<file path="config.mk">
export PLATFORM = ihp-sg13g2
export DESIGN_NAME = keypad_matrix_emu
export DESIGN_NICKNAME = d
export VERILOG_FILES = /design/src/rtl/keypad_matrix_emu.sv
export SDC_FILE = /design/constraint.sdc
export NUM_CORES = 1
export LEC_CHECK = 0
export ABC_AREA = 1
export BUFFER_PORTS_ARGS = -buffer_cell sg13g2_buf_2
export CAP_MARGIN = 25
export CORE_UTILIZATION = 45
export CTS_BUF_LIST = sg13g2_buf_8
export DETAILED_ROUTE_END_ITERATION = 10
export PLACE_DENSITY = 0.67
export RECOVER_POWER = 50
export SETUP_SLACK_MARGIN = 0.15
export SLEW_MARGIN = 15
export SYNTH_ARGS = -nofsm -noshare
export SYNTH_HDL_FRONTEND = slang
export SYNTH_SLANG_ARGS = --single-unit
export TNS_END_PERCENT = 30
</file>
<file path="constraint.sdc">
create_clock -name Clk1 -period 2 [get_ports Clk1]
set_input_delay 0.1 -clock Clk1 [delete_from_list [all_inputs] [get_ports Clk1]]
set_output_delay 0.1 -clock Clk1 [all_outputs]
set_load 0.1 [all_outputs]
</file>
<file path="src/rtl/keypad_matrix_emu.sv">
// 4x4 keypad contact model with programmable bounce on press and release.
// Optional AUTO_RELEASE_EN: held key releases itself after HOLD_CYCLES.
module keypad_matrix_emu #(
  parameter int BOUNCE_TOGGLES = 2,
  parameter int BOUNCE_PERIOD  = 3,
  parameter int HOLD_CYCLES    = 200,
  parameter int CNT_W          = 16
) (
  input  logic       Clk1,
  input  logic       Rst_n,
  input  logic [3:0] Row,
  output logic [3:0] Column,
  input  logic [3:0] Key_code,
  input  logic       Press_req,
  input  logic       Release_req,
  output logic       Busy,
  output logic       Pressed
);

  typedef enum logic [1:0] {
    IDLE,
    PRESS_BNC,
    HELD,
    REL_BNC
  } state_t;

  localparam int PH_N = 2 * BOUNCE_TOGGLES;
  localparam bit CLEAN = (BOUNCE_TOGGLES == 0);
  localparam logic [CNT_W-1:0] PER_LAST =
    CNT_W'((BOUNCE_PERIOD > 0) ? BOUNCE_PERIOD - 1 : 0);
  localparam logic [CNT_W-1:0] PH_LAST =
    CNT_W'((PH_N > 0) ? PH_N - 1 : 0);
  localparam logic [CNT_W-1:0] HOLD_LAST =
    CNT_W'((HOLD_CYCLES > 0) ? HOLD_CYCLES - 1 : 0);

  state_t           state;
  logic             contact;
  logic [3:0]       key;
  logic [CNT_W-1:0] pcnt;
  logic [CNT_W-1:0] pidx;
  logic [CNT_W-1:0] pidx_nx;
  logic             rel_pend;
  logic             ph_end;
  logic             bnc_done;
  logic             rel_go;

  assign pidx_nx  = pidx + 1'b1;
  assign ph_end   = (pcnt == PER_LAST);
  assign bnc_done = ph_end && (pidx == PH_LAST);

`ifdef AUTO_RELEASE_EN
  logic [CNT_W-1:0] hcnt;
  logic             hold_exp;

  assign hold_exp = (state == HELD) && (hcnt == HOLD_LAST);
  assign rel_go   = Release_req | rel_pend | hold_exp;

  // Restarts on every HELD entry since it idles at 0 outside HELD.
  always_ff @(posedge Clk1 or negedge Rst_n) begin
    if (!Rst_n) begin
      hcnt <= '0;
    end else if (state != HELD) begin
      hcnt <= '0;
    end else if (!hold_exp) begin
      hcnt <= hcnt + 1'b1;
    end
  end
`else
  logic unused_hold;

  assign unused_hold = ^HOLD_LAST;
  assign rel_go      = Release_req | rel_pend;
`endif

  always_ff @(posedge Clk1 or negedge Rst_n) begin
    if (!Rst_n) begin
      state    <= IDLE;
      contact  <= 1'b0;
      key      <= '0;
      pcnt     <= '0;
      pidx     <= '0;
      rel_pend <= 1'b0;
      Busy     <= 1'b0;
      Pressed  <= 1'b0;
    end else begin
      unique case (state)
        IDLE: begin
          if (Press_req) begin
            key      <= Key_code;
            pcnt     <= '0;
            pidx     <= '0;
            rel_pend <= 1'b0;
            contact  <= 1'b1;
            Busy     <= 1'b1;
            if (CLEAN) begin
              state   <= HELD;
              Pressed <= 1'b1;
            end else begin
              state <= PRESS_BNC;
            end
          end
        end
        PRESS_BNC: begin
          if (Release_req) rel_pend <= 1'b1;
          if (ph_end) begin
            pcnt <= '0;
            if (bnc_done) begin
              state   <= HELD;
              pidx    <= '0;
              contact <= 1'b1;
              Pressed <= 1'b1;
            end else begin
              pidx    <= pidx_nx;
              contact <= ~pidx_nx[0];
            end
          end else begin
            pcnt <= pcnt + 1'b1;
          end
        end
        HELD: begin
          if (rel_go) begin
            rel_pend <= 1'b0;
            pcnt     <= '0;
            pidx     <= '0;
            contact  <= 1'b0;
            Pressed  <= 1'b0;
            if (CLEAN) begin
              state <= IDLE;
              Busy  <= 1'b0;
            end else begin
              state <= REL_BNC;
            end
          end
        end
        REL_BNC: begin
          if (ph_end) begin
            pcnt <= '0;
            if (bnc_done) begin
              state   <= IDLE;
              pidx    <= '0;
              contact <= 1'b0;
              Busy    <= 1'b0;
            end else begin
              pidx    <= pidx_nx;
              contact <= pidx_nx[0];
            end
          end else begin
            pcnt <= pcnt + 1'b1;
          end
        end
        default: begin
          state <= IDLE;
        end
      endcase
    end
  end

  // Zero-latency return path: only the latched column can be pulled low.
  always_comb begin
    Column = 4'b1111;
    if (contact && !Row[key[3:2]]) Column[key[1:0]] = 1'b0;
  end

endmodule
</file>
Word level (Yosys, flattened, before mapping)

Cells that the tools add are included.
W data, S select, Z words.

RAM bits: 0
Bits in read-only memories: 0
Input port bits: 12
Output and inout bits: 6
Bits in latches: 0
Memories: 0
Register bits: 42
Logic and storage cells: 81

Add/subtract/negate cells: 2
Multipliers: 0
Divide/modulo/power cells: 0
Eq/ne operators: 13
Bitwise operators: 3
Mux-type cells: 35
Reduce and logical (&&, ||, !) cells: 17
Magnitude comparators: 3
Shift-type cells: 0

Operators by type and width:

| cell                    | count |
|---|---|
| $pmux W16 S3            | 2 |
| $mux W16                | 5 |
| $add A16 B1 Y16 const B | 2 |
| $eq A16 B2 Y1 const B   | 2 |
| $reduce_and A4 Y1       | 4 |
| $mux W1                 | 14 |
| $ne A2 B2 Y1 const B    | 7 |
| $mux W2                 | 6 |
| $pmux W2 S4             | 1 |
| $lt A2 B3 Y1 const B    | 2 |
| $reduce_and A6 Y1       | 1 |
| $eq A2 B2 Y1 const B    | 2 |
| $mux W4                 | 1 |
| $not A4 Y4              | 1 |
| $pmux W1 S2             | 2 |
| $pmux W1 S4             | 1 |
| $reduce_and A2 Y1       | 2 |
| $reduce_bool A2 Y1      | 2 |
| $logic_and A1 B1 Y1     | 3 |
| $pmux W1 S3             | 1 |
| $reduce_and A3 Y1       | 1 |
| $reduce_bool A3 Y1      | 1 |
| $bmux W1 S2             | 1 |
| $demux W1 S2            | 1 |
| 8 further kinds         | 8 |

Longest topological paths before layout

Gate-level depths: netlist (run 1).

Word-level depth: 6
Gate-level depth with buffers: 11
Gate-level depth less buffers: 11

Worst setup path before layout (run 1)

Ideal clock, no wire load.

Kind: flip-flop to flip-flop
Start: reg state[0]
End: reg pcnt[15]
Cell stages (with the launch flop): 11
Arrival: 1.233 ns
Buffers on the path: 1
Period minus slack after synthesis: 1.353 ns
Library setup time: 0.119 ns
Setup slack: 0.647 ns
Data required time: 1.881 ns
Path through: dfrbpq_1 > buf_8 > nor2_1 > nand2_2 > nand3_1 > nor4_2 > nand4_1 > nor3_2 > nand3_1 > nand2b_1 > nor2b_2

Longest elaborated chain between the ends: 3
Elaborated cells on any way between the ends: 9
Those cells by class: eq/ne (5); mux (1); reduce/logical (3)

RTL lines:

| item                                                                     | RTL line | RTL |
|---|---|---|
| from (decl)                                                              | 36       | `state_t state;` |
| from (signal assigned)                                                   | 77       | `state <= IDLE;` |
| from (signal assigned)                                                   | 96       | `state <= HELD;` |
| from (signal assigned)                                                   | 99       | `state <= PRESS_BNC;` |
| $eq A2 B2 Y1, or another cell as far along                               | 86       | `unique case (state)` |
| $reduce_or A2 Y1 (no source line) / $ne A2 B2 Y1 (equally long branches) | --       |  |
| $pmux W16 S3 / $reduce_and A2 Y1 (equally long branches)                 | --       |  |
| to (signal assigned)                                                     | 117      | `pcnt <= pcnt + 1'b1;` |
| to (signal assigned)                                                     | 148      | `pcnt <= pcnt + 1'b1;` |
| to (decl)                                                                | 39       | `logic [CNT_W-1:0] pcnt;` |

Parallel ways exist; a longest one is shown, timed or not.
A chain may end at the register's enable or synchronous reset.

Worst setup path after layout (run 1)

Ends and elaborated chain as after synthesis.

==> results of run 1 <==
==> final cells by class <==
type                    count  area (um^2)  share of cell area (%)
multi-input cells         166         1491                   35.55
flip-flops and latches     42         2058                   49.05
clock buffers               9        212.3                   5.061
repair buffers             27        221.4                   5.277
inverters                  33        179.6                   4.282
clock inverters             6        32.66                  0.7785
==> cell families (layout without fill, tap and decap cells) <==
| group | after synthesis | in the layout | share of synthesized area (%) |
|---|---|---|---|
| buf+inv | 37 | 75 | 5.956 |
| simple gates | 132 | 132 | 30.16 |
| compound gates | 31 | 31 | 8.068 |
| mux | 2 | 2 | 0.9606 |
| flops | 42 | 42 | 54.47 |
| xor+xnor | 1 | 1 | 0.3842 |
==> worst paths after layout <==
| kind | from | to | slack (ns) | depth (start not counted) |
|---|---|---|---|---|
| min in group asynchronous | Rst_n | pcnt[14] | 0.17 | 1 |
| hold reg to reg | Pressed | Pressed | 0.29 | 2 |
| setup / recovery | state[0] | pcnt[15] | 0.35 | 9 |
| hold / removal | Release_req | rel_pend | 0.09 | 2 |
| setup reg to reg | state[0] | pcnt[15] | 0.35 | 9 |
| max in group asynchronous | Rst_n | pcnt[1] | 1.29 | 3 |
==> metrics by stage <==
stage               area [um^2]  setup WS [ns]  utilization, %
finish                     4195         0.3532           52.91
CTS                        4204         0.3421           53.02
global placement           3959         0.3596           49.93
global route               4195         0.1525           52.91
detailed placement         3959         0.3672           49.93
floorplan                  3778         0.6474               -
==> metal layers <==
layer | global-route usage [%] | vias up
Metal5 | 0 | -
Metal4 | 0.3562 | 0
Metal3 | 8.730 | 18
Metal2 | 13.68 | 715
Metal1 | - | 913
==> state kept, by name, summed over array words and instances, names as in the netlist <==
signal,count
key,4
pidx,16
pcnt,16
rel_pend,1
Pressed,1
contact,1
Busy,1
state,2
==> power groups by stage <==
stage          clock (mW)  combinational [mW]  sequential (mW)
3_5_place_dp            0               0.519             1.47
3_3_place_gp            0               0.514             1.47
6_report            0.556               0.516             1.45
2_1_floorplan           0               0.362             1.50
4_1_cts             0.570               0.525             1.46
5_1_grt             0.606               0.581             1.47
==> layout by cell type, fill, tap and decap left out, types with 3 or more instances in the layout <==
master	n
buf_8	9
buf_2	14
nor2b_1	5
nor3_1	20
nand4_1	7
nor2_1	39
nand3_1	6
nand2b_1	5
a21oi_1	14
and2_1	6
nor4_1	6
o21ai_1	11
a21o_1	3
dfrbpq_1	42
nand2_1	29
buf_1	13
inv_1	39
==> impl_results.md, run 1 <==
- Status: completed
- Hold Path Class: in2reg
- Flop and latch count out of synthesis: 42
- Final RePlAce weighted congestion: 0.4523
- Startpoint types: register
- Overall Power: between 2 and 3 mW
- Max-Cap Viols: 0
- Inst Count DP: 268
- Initial Utilization: 47.64%
- Hold_ws: a little over 0.09 ns
- Global-route wire length before repair: 9.799 mm
- Sinks on the clock net: between 40 and 50
- Internal Power: 1.880 mW
- Ports: 18
- Post-synth top cells: dfrbpq_1, nor2_1, inv_1
- Area leader, netlist: dfrbpq_1
- Syn-to-layout area delta: 11.05%
- # diodes: 0
- Syn_nets: 257
- DRT Pass-1 Iters: 4
- # DRC: 0
- Gr ovfl total: 0
- Worst Tran Pin Value: roughly 0.42 ns
- Tap cells: 0
- CTS tree: built
- Clock Power Share: between 20% and 30%
- Pwr Density: 602.2 nW/um^2
- Height of the die: about 130 um
- DRT antenna net count: 0
- Syn. warnings: 1
- Most Frequent Cell on Critical Path: nand3_1
- Pleak: 249.7 nW
- Top sig layer: Metal4
- Unrepaired setup endpoints after global routing: false
- Final setup TNS: 0 ns
- CP max FO: 8
- Synth unique cells: 26
- Setup CP Type: reg2reg
- Fmax: roughly 600 MHz
- Post-Syn Instances: about 250
- Sequential cell area fraction in the yosys report: a little over half
- Top cell type's share of synthesized area: roughly 54%
- Total CTS buffers: 9
- Final setup fails: 0
- Root buffer cell: buf_8
- Total Wirelength: ~5.7 mm
- Data required time of the worst path: slightly above 2 ns
- Dpl hpwl: 4.410 mm
- Metal3 wire len: between 2 and 2.5 mm
- Largest cells by area after synthesis: dfrbpq_1, nor2_1, nand2_1
- Final Max Tran Viols: 0
- Number of port buffers: 17
- Post-CTS Setup Bufs: 0
- CP top delay family: simple AND/OR/NAND/NOR gates
- Later-pin clock latency in the skew report: approximately 0.17 ns
- Vias in the first global route: 1722
- CP max-delay cell: dfrbpq_1
- DR vias/cell: 5.816
- Length of routed wiring on Metal2: between 3 and 4 mm
- Relative max-transition margin: roughly 83%
- Clk_skew: about 0.0024 ns
- Critical path, cell by cell: nor2_1, nand2_2, nand3_1, nor4_2, nand4_1, nor3_2, nand3_1, nand2b_1, nor2b_2
- Crit-path max cell delay: about 0.27 ns
- Hold Vio Cnt, Final: 0
- Combinational fraction of design power: approximately 20%
- Post-CTS Resized: 0
- Fin crit period: approximately 1.6 ns
- Share of cells above drive strength 1: between 10% and 20%
- Clock-pin slew of the registers on the worst-case setup and hold paths: approximately 0.030 ns
- Via count: about 1600
- Sw Pwr: approximately 650 uW
- Fillers: ~460
- WP buf/inv: 0
- Mapped cell area: around 3800 um^2
- CTS Buffer Depth: 2
- Core area: 7929 um^2
- Total GRT Usage: between 5 and 6%
- Die Area: 16030 um^2
- Routed len/inst: between 20 and 25 um
- Nets@finish: 291
- DR iter-0 viols: between 50 and 60
- Nature of the critical path endpoint: register
- Switching Share: 25.57%
- FP Rows: 23
- # H-tree levels: 3
- Die span in x: between 100 and 150 um
- Final std cells w/o fill: about 280
- Synth Flop Type: dfrbpq_1
- Fin crit share: around 82%
- Sequential power share: between 50 and 60%
- Avg Cell Area, Syn: between 15 and 20 um^2
- Post-CTS Hold Fix Bufs: 0
- Crit path DAT: ~1.7 ns
- Top-count cell post-synth: dfrbpq_1
- VDD IR max: around 0.006 V
- Initial antenna violation count: 0
- Metal4 routed WL: ~110 um
- Max-fanout violation count: 0
- Largest net degree at the start of global routing: 9
Note: power is estimated with default switching activity, not from simulation.
==> run 2: changes to the inputs <==
--- a/config.mk
+++ b/config.mk
@@ -5,13 +5,13 @@
 export SDC_FILE = /design/constraint.sdc
 export NUM_CORES = 1
 export LEC_CHECK = 0
-export ABC_AREA = 1
+export ABC_AREA = 0
 export BUFFER_PORTS_ARGS = -buffer_cell sg13g2_buf_2
 export CAP_MARGIN = 25
 export CORE_UTILIZATION = 45
 export CTS_BUF_LIST = sg13g2_buf_8
 export DETAILED_ROUTE_END_ITERATION = 10
-export PLACE_DENSITY = 0.67
+export PLACE_DENSITY = 0.66
 export RECOVER_POWER = 50
 export SETUP_SLACK_MARGIN = 0.15
 export SLEW_MARGIN = 15
==> constraint.sdc (replaced) <==
create_clock -name Clk1 -period 1.7 [get_ports Clk1]
set_input_delay 0.085 -clock Clk1 [delete_from_list [all_inputs] [get_ports Clk1]]
set_output_delay 0.085 -clock Clk1 [all_outputs]
set_load 0.1 [all_outputs]
==> run 2 against run 1 <==
  * Maximum frequency rose by 13%
  * Largest cell class unchanged
  * Worst setup slack got worse by 0.12 ns
  * Via count rose by 19%
  * Clock skew rose by 0.0017 ns
  * Critical endpoint is now Pressed
  * Highest routed layer unchanged
  * Critical path type unchanged
==> impl_results.md, run 2 <==
- Pleak: 297.2 nW (+19%)
- Fin crit period: 1.464 ns (-0.1832 ns)
- Biggest regs: pcnt: 16 flops, pidx: 16 flops, key: 4 flops
- Largest cells by area after synthesis: dfrbpq_1, xnor2_1, o21ai_1
- Total GRT Usage: 5.768% (+0.23 points)
- Total Wirelength: 6.727 mm (+19%)
- Post-CTS Hold Fix Bufs: 0 (unchanged)
- Post-Syn Instances: 257 (+4.9%)
- Multiplexer share of the synthesized area: 3.889% (+2.9 points)
- Synth Flop Type: dfrbpq_1
- Height of the die: 132.1 um (+4.4%)
- Pwr Density: 422.4 nW/um^2 (-30%)
- Routed len/inst: 22.35 um (+12%)
- DR iter-0 viols: 92 (+80%)
- # DRC: 0 (unchanged)
- Die span in x: 132.1 um (+4.4%)
- Register area: 2058 um^2 (unchanged)
- Flop and latch count out of synthesis: 42 (unchanged)
- Initial antenna violation count: 0 (unchanged)
- Final std cells w/o fill: 301 (+6.4%)
- DR vias/cell: 6.512 (+12%)
- Gr ovfl total: 0 (unchanged)
- Area leader, netlist: dfrbpq_1
- Max-Cap Viols: 0 (unchanged)
- Inst Count DP: 285 (+6.3%)
- Vias in the first global route: 2010 (+17%)
- Mapped cell area: 4246 um^2 (+12%)
- Hold Vio Cnt, Final: 0 (unchanged)
- Top cell type's share of synthesized area: 48.46% (-6.0 points)
- Data required time of the worst path: 1.76 ns (-0.29 ns)
- Startpoint types: register
- Sequential cell area fraction in the yosys report: 48.46% (-6.0 points)
- Post-CTS Setup Bufs: 0 (unchanged)
- Post-synth top cells: dfrbpq_1, nand2_1, o21ai_1
- Worst Tran Pin Value: 0.4933 ns (+0.07526 ns)
- Nature of the critical path endpoint: register
- # H-tree levels: 3 (unchanged)
- Global-route wire length before repair: 11.54 mm (+18%)
- Multi-input gate area: 1990 um^2 (+33%)
- FP Rows: 25 (+8.7%)
- DRT antenna net count: 0 (unchanged)
- Syn_nets: 269 (+4.7%)
- Final Max Tran Viols: 0 (unchanged)
- Synth unique cells: 30 (+15%)
- Later-pin clock latency in the skew report: 0.17 ns (about the same)
- Unrepaired setup endpoints after global routing: true
- Final RePlAce weighted congestion: 0.4560 (+0.82%)
- Max-fanout violation count: 0 (unchanged)
- Clock-pin slew of the registers on the worst-case setup and hold paths: 0.03 ns (about the same)
- Post-CTS Resized: 0 (unchanged)
- Compound-Gate Fraction of Synth Area: 11.19% (+3.1 points)
- Final setup fails: 0 (unchanged)
- Sinks on the clock net: 42 (unchanged)
- Nets@finish: 309 (+6.2%)
- Syn. warnings: 1 (unchanged)
- Core area: 9117 um^2 (+15%)
- Fin crit share: 86.09% (+3.8 points)
- Simple-gate share of the synthesized area: 25.64% (-4.5 points)
- # diodes: 0 (unchanged)
- Relative max-transition margin: 80.33% (-3.0 points)
- Status: completed
- Dpl hpwl: 5.010 mm (+14%)
- Avg Cell Area, Syn: 16.52 um^2 (+7.1%)
- Setup CP Type: reg2reg
- Crit path DAT: 1.52 ns (-0.18 ns)
- Die Area: 17460 um^2 (+8.9%)
- CP max FO: 8 (unchanged)
- Commonest non-fill, non-tap cell in the layout: dfrbpq_1
- Syn-to-layout area delta: 11.07% (about the same)
- VDD IR max: 0.005338 V (-11%)
- Fillers: 530 (+15%)
- Tap cells: 0 (unchanged)
- Ports: 18 (unchanged)
- Final setup TNS: 0 ns (unchanged)
- Initial Utilization: 46.57% (-1.1 points)
- CTS Buffer Depth: 2 (unchanged)
- Largest net degree at the start of global routing: 9 (unchanged)
- Most frequent cells in the layout: dfrbpq_1, nand2_1, buf_1
- Number of port buffers: 17 (unchanged)
- Root buffer cell: buf_8
- CTS tree: built
- Largest family of logic cells by synthesized area: simple AND/OR/NAND/NOR gates
- Fmax: 683.2 MHz (+13%)
- Share of cells above drive strength 1: 9.302% (-1.3 points)
- Xor/xnor cell area share of the yosys netlist: 6.154% (+5.8 points)
- Hold Path Class: in2reg
- Clk_skew: 0.004125 ns (+0.001712 ns)
- Total CTS buffers: 9 (unchanged)
- R2r setup slk: 0.24 ns (-0.12 ns)
- DRT Pass-1 Iters: 5 (+1)
- Top-count cell post-synth: dfrbpq_1
- Via count: 1960 (+19%)
-- run 2: cell count changes in the layout (fill, tap and decap cells not counted), moves of 5 or more --
| cell | change |
|---|---|
| or3_1 | +7 |
| nand3b_1 | +7 |
| nor3_1 | -11 |
| inv_1 | -18 |
| nor2_1 | -28 |
| o21ai_1 | +13 |
| mux2_1 | +5 |
| a22oi_1 | +7 |
| nand3_1 | +7 |
| xnor2_1 | +16 |
| buf_1 | +12 |
-- run 2: report_power, final --
part           internal (mW)  switching, mW
Clock                  0.399          0.254
Combinational         0.0195         0.0426
Sequential              1.27        0.00285
Total                   1.69          0.299
-- run 2: critical path, cell delays in order (launching register included) --
cell and delay, ns:
dfrbpq_1 0.22, nor4_1 0.18, nand2_1 0.16, buf_1 0.15, buf_1 0.15, nor3_1 0.19, and2_1 0.18, a21o_1 0.12
-- run 2: logic make-up after synthesis --
logic type,Yosys count
buffers and inverters,28
multiplexers,8
flip-flops,42
AO/OA/AOI/OAI,49
AND/OR/NAND/NOR,112
XOR/XNOR,18
-- run 2: final cells by class --
cell class / instances / area share, %
clock buffers: 9 / 4.502
clock inverters: 6 / 0.6926
flip-flops and latches: 42 / 43.63
repair buffers: 42 / 7.234
multi-input cells: 187 / 42.21
inverters: 15 / 1.731
-- run 2: path summary, 6_finish.rpt --
| path | startpoint | end | cells past startpoint |
|---|---|---|---|
| worst max-delay path | pcnt[12] | Pressed | 7 |
| worst min-delay path | Key_code[2] | key[2] | 2 |
| worst max register to register | pcnt[12] | Pressed | 7 |
| worst min register to register | rel_pend | rel_pend | 2 |
| max in group asynchronous | Rst_n | pcnt[9] | 3 |
| min in group asynchronous | Rst_n | key[2] | 1 |
-- run 2: metal layers --
layer,part of all wire (%),global-route usage (%),wire length [um]
Metal5,0,0,0
Metal4,1.8,0.05401,122
Metal3,47,9.054,3146
Metal2,51,14.66,3458
-- run 2: per-stage QoR --
step	worst slack [ns]	power, mW	hold WS [ns]	utilization, %	area, um^2
after floorplan	0.4407	1.319	0.1820	-	4246
final	0.2364	1.992	0.1066	51.72	4716
after detailed placement	0.2173	1.351	0.2796	48.96	4463
after global routing	0.1316	2.067	0.09408	51.72	4716
after global placement	0.2526	1.350	0.2828	48.96	4463
after CTS	0.2101	2.012	0.09856	51.64	4708
==> run 3: changes to the inputs <==
--- a/config.mk
+++ b/config.mk
@@ -5,13 +5,13 @@
 export SDC_FILE = /design/constraint.sdc
 export NUM_CORES = 1
 export LEC_CHECK = 0
-export ABC_AREA = 0
+export ABC_AREA = 1
 export BUFFER_PORTS_ARGS = -buffer_cell sg13g2_buf_2
 export CAP_MARGIN = 25
 export CORE_UTILIZATION = 45
 export CTS_BUF_LIST = sg13g2_buf_8
 export DETAILED_ROUTE_END_ITERATION = 10
-export PLACE_DENSITY = 0.66
+export PLACE_DENSITY = 0.67
 export RECOVER_POWER = 50
 export SETUP_SLACK_MARGIN = 0.15
 export SLEW_MARGIN = 15
==> run 3 against run 2 <==
  * Combinational power grew to 10 times the previous value
  * Register-to-register slack barely moved
  * Non-clock buffer count rose by 4
  * Power grew 51%
  * Critical endpoint is now pcnt[14]
  * Largest cell class unchanged
  * Largest power group unchanged
==> impl_results.md, run 3 (same netlist as run 1, synthesis figures left out) <==
- Status: completed
- Root buffer cell: buf_8
- Fin crit share: 86.15% (about the same)
- Multi-input gate area: 1528 um^2 (-23%)
- Sinks on the clock net: 42 (unchanged)
- Clk_skew: 0.001793 ns (-0.002332 ns)
- Relative max-transition margin: 83.40% (+3.1 points)
- Later-pin clock latency in the skew report: 0.17 ns (about the same)
- Fin worst setup slack: 0.2355 ns (-0.0008710 ns)
- Nature of the critical path endpoint: register
- Switching Share: 25.68% (+11 points)
- DR iter-0 viols: 91 (-1.1%)
- Max-fanout violation count: 0 (unchanged)
- Height of the die: 126.6 um (-4.2%)
- Fmax: 682.8 MHz (about the same)
- Sequential power share: 56.8% (-7.3 points)
- VDD IR max: 0.006056 V (+13%)
- RR Startpoint: pcnt[0]
- DRT antenna net count: 0 (unchanged)
- Vias in the first global route: 1697 (-16%)
- Via count: 1737 (-11%)
- Hold Path Class: in2reg
- Unrepaired setup endpoints after global routing: true
- HP Start: Release_req
- Clock-pin slew of the registers on the worst-case setup and hold paths: 0.03 ns (about the same)
- Metal3 wire len: 2.602 mm (-17%)
- Pwr Density: 687.8 nW/um^2 (+63%)
- Ports: 18 (unchanged)
- Fin crit period: 1.464 ns (+0.0008710 ns)
- Worst Tran Pin Value: 0.4161 ns (-0.07717 ns)
- Final std cells w/o fill: 302 (+0.33%)
- Post-CTS Hold Fix Bufs: 0 (unchanged)
- Overall Power: 3.009 mW (+51%)
- Setup CP Type: reg2reg
- Dpl hpwl: 4.292 mm (-14%)
- Hold Vio Cnt, Final: 0 (unchanged)
- Largest net degree at the start of global routing: 9 (unchanged)
- Total CTS buffers: 9 (unchanged)
- Total GRT Usage: 5.361% (-0.41 points)
- CP max FO: 5 (-3)
- Gr ovfl total: 0 (unchanged)
- Commonest non-fill, non-tap cell in the layout: dfrbpq_1
- Register area: 2061 um^2 (+0.18%)
- Startpoint types: register
- Inst Count DP: 276 (-3.2%)
- Most frequent cells in the layout: dfrbpq_1, inv_1, nor2_1
- Top sig layer: Metal4
- Launch point of the worst path: pcnt[0]
- Initial antenna violation count: 0 (unchanged)
- Pleak: 241.5 nW (-19%)
- Final setup TNS: 0 ns (unchanged)
- Core area: 7929 um^2 (-13%)
- Syn-to-layout area delta: 15.80%
- Combinational fraction of design power: 21.3% (+18 points)
- Global-route wire length before repair: 9.460 mm (-18%)
- Post-Place Worst Slack: 0.1753 ns (-0.04204 ns)
- Die span in x: 126.6 um (-4.2%)
- Crit path DAT: 1.51 ns (about the same)
- Share of cells above drive strength 1: 12.91% (+3.6 points)
- Data required time of the worst path: 1.75 ns (about the same)
- Sw Pwr: 772.7 uW (+160%)
- # DRC: 0 (unchanged)
- Routed len/inst: 19.43 um (-13%)
- Metal4 routed WL: 75 um (-39%)
- # diodes: 0 (unchanged)
- DRT Pass-1 Iters: 4 (-1)
- Final RePlAce weighted congestion: 0.4528 (-0.70%)
- Final Util: 55.17% (+3.5 points)
- Initial Utilization: 47.64% (+1.1 points)
- Final setup fails: 0 (unchanged)
- Length of routed wiring on Metal2: 3.190 mm (-7.8%)
- Max-Cap Viols: 0 (unchanged)
- DR vias/cell: 5.752 (-12%)
- CTS Buffer Depth: 2 (unchanged)
- Nets@finish: 310 (+0.32%)
- Number of port buffers: 17 (unchanged)
- # H-tree levels: 3 (unchanged)
- Internal Power: 2.236 mW (+32%)
- Fillers: 448 (-15%)
- Final Max Tran Viols: 0 (unchanged)
- CTS tree: built
- Clock Power Share: 21.9% (-11 points)
- FP Rows: 23 (-8.0%)
- Tap cells: 0 (unchanged)
- Total Wirelength: 5.868 mm (-13%)
- Biggest regs: pcnt: 16 flops, pidx: 16 flops, key: 4 flops
- Die Area: 16030 um^2 (-8.2%)
==> run 3: cell type report <==
class / instances / area share [%]
clock buffers: 9 / 4.853
flip-flops and latches: 42 / 47.12
inverters: 33 / 4.148
clock inverters: 6 / 0.7466
repair buffers: 46 / 8.212
multi-input cells: 166 / 34.92
==> run 3: per-layer routing <==
metal | global-route usage, % | vias to the layer above
Metal1 | - | 952
Metal2 | 12.73 | 764
Metal4 | 0 | 0
Metal5 | 0 | -
Metal3 | 9.111 | 21
==> run 3: path summary, 6_finish.rpt <==
path / end / slack (ns) / depth (start not counted)
hold / removal: rel_pend / 0.08 / 2
min in group asynchronous: pcnt[13] / 0.18 / 1
setup / recovery: pcnt[14] / 0.24 / 10
hold reg to reg: pidx[1] / 0.29 / 2
max in group asynchronous: key[2] / 1.03 / 3
setup reg to reg: pcnt[14] / 0.24 / 10
==> run 3: per-stage QoR <==
step | cell area [um^2] | hold WS [ns]
3_5_place_dp | 4017 | 0.2625
3_3_place_gp | 4017 | 0.2542
5_1_grt | 4375 | 0.07772
2_1_floorplan | 3778 | 0.1640
4_1_cts | 4262 | 0.07545
6_report | 4375 | 0.08187
==> run 3: timing repair <==
action | 4_1_cts | 5_1_grt
endpoints found under the setup margin | 0 | 16
gates resized for setup | 0 | 9
setup buffers | 0 | 11
==> run 3: power by group through the flow <==
stage,combinational (mW),clock (mW),sequential [mW]
final,0.642,0.658,1.71
after global routing,0.716,0.715,1.73
after CTS,0.628,0.677,1.71
after detailed placement,0.625,0,1.72
after global placement,0.618,0,1.72
after floorplan,0.426,0,1.76
==> run 3: critical path: stages, from the launching register on <==
cell and delay [ns]:
dfrbpq_1 0.20, nand2_2 0.06, nor2b_1 0.06, nand3_1 0.12
nor4_2 0.19, nand4_1 0.20, nor3_2 0.20, buf_1 0.12
and2_1 0.09, nor2_1 0.04, nor2_1 0.06
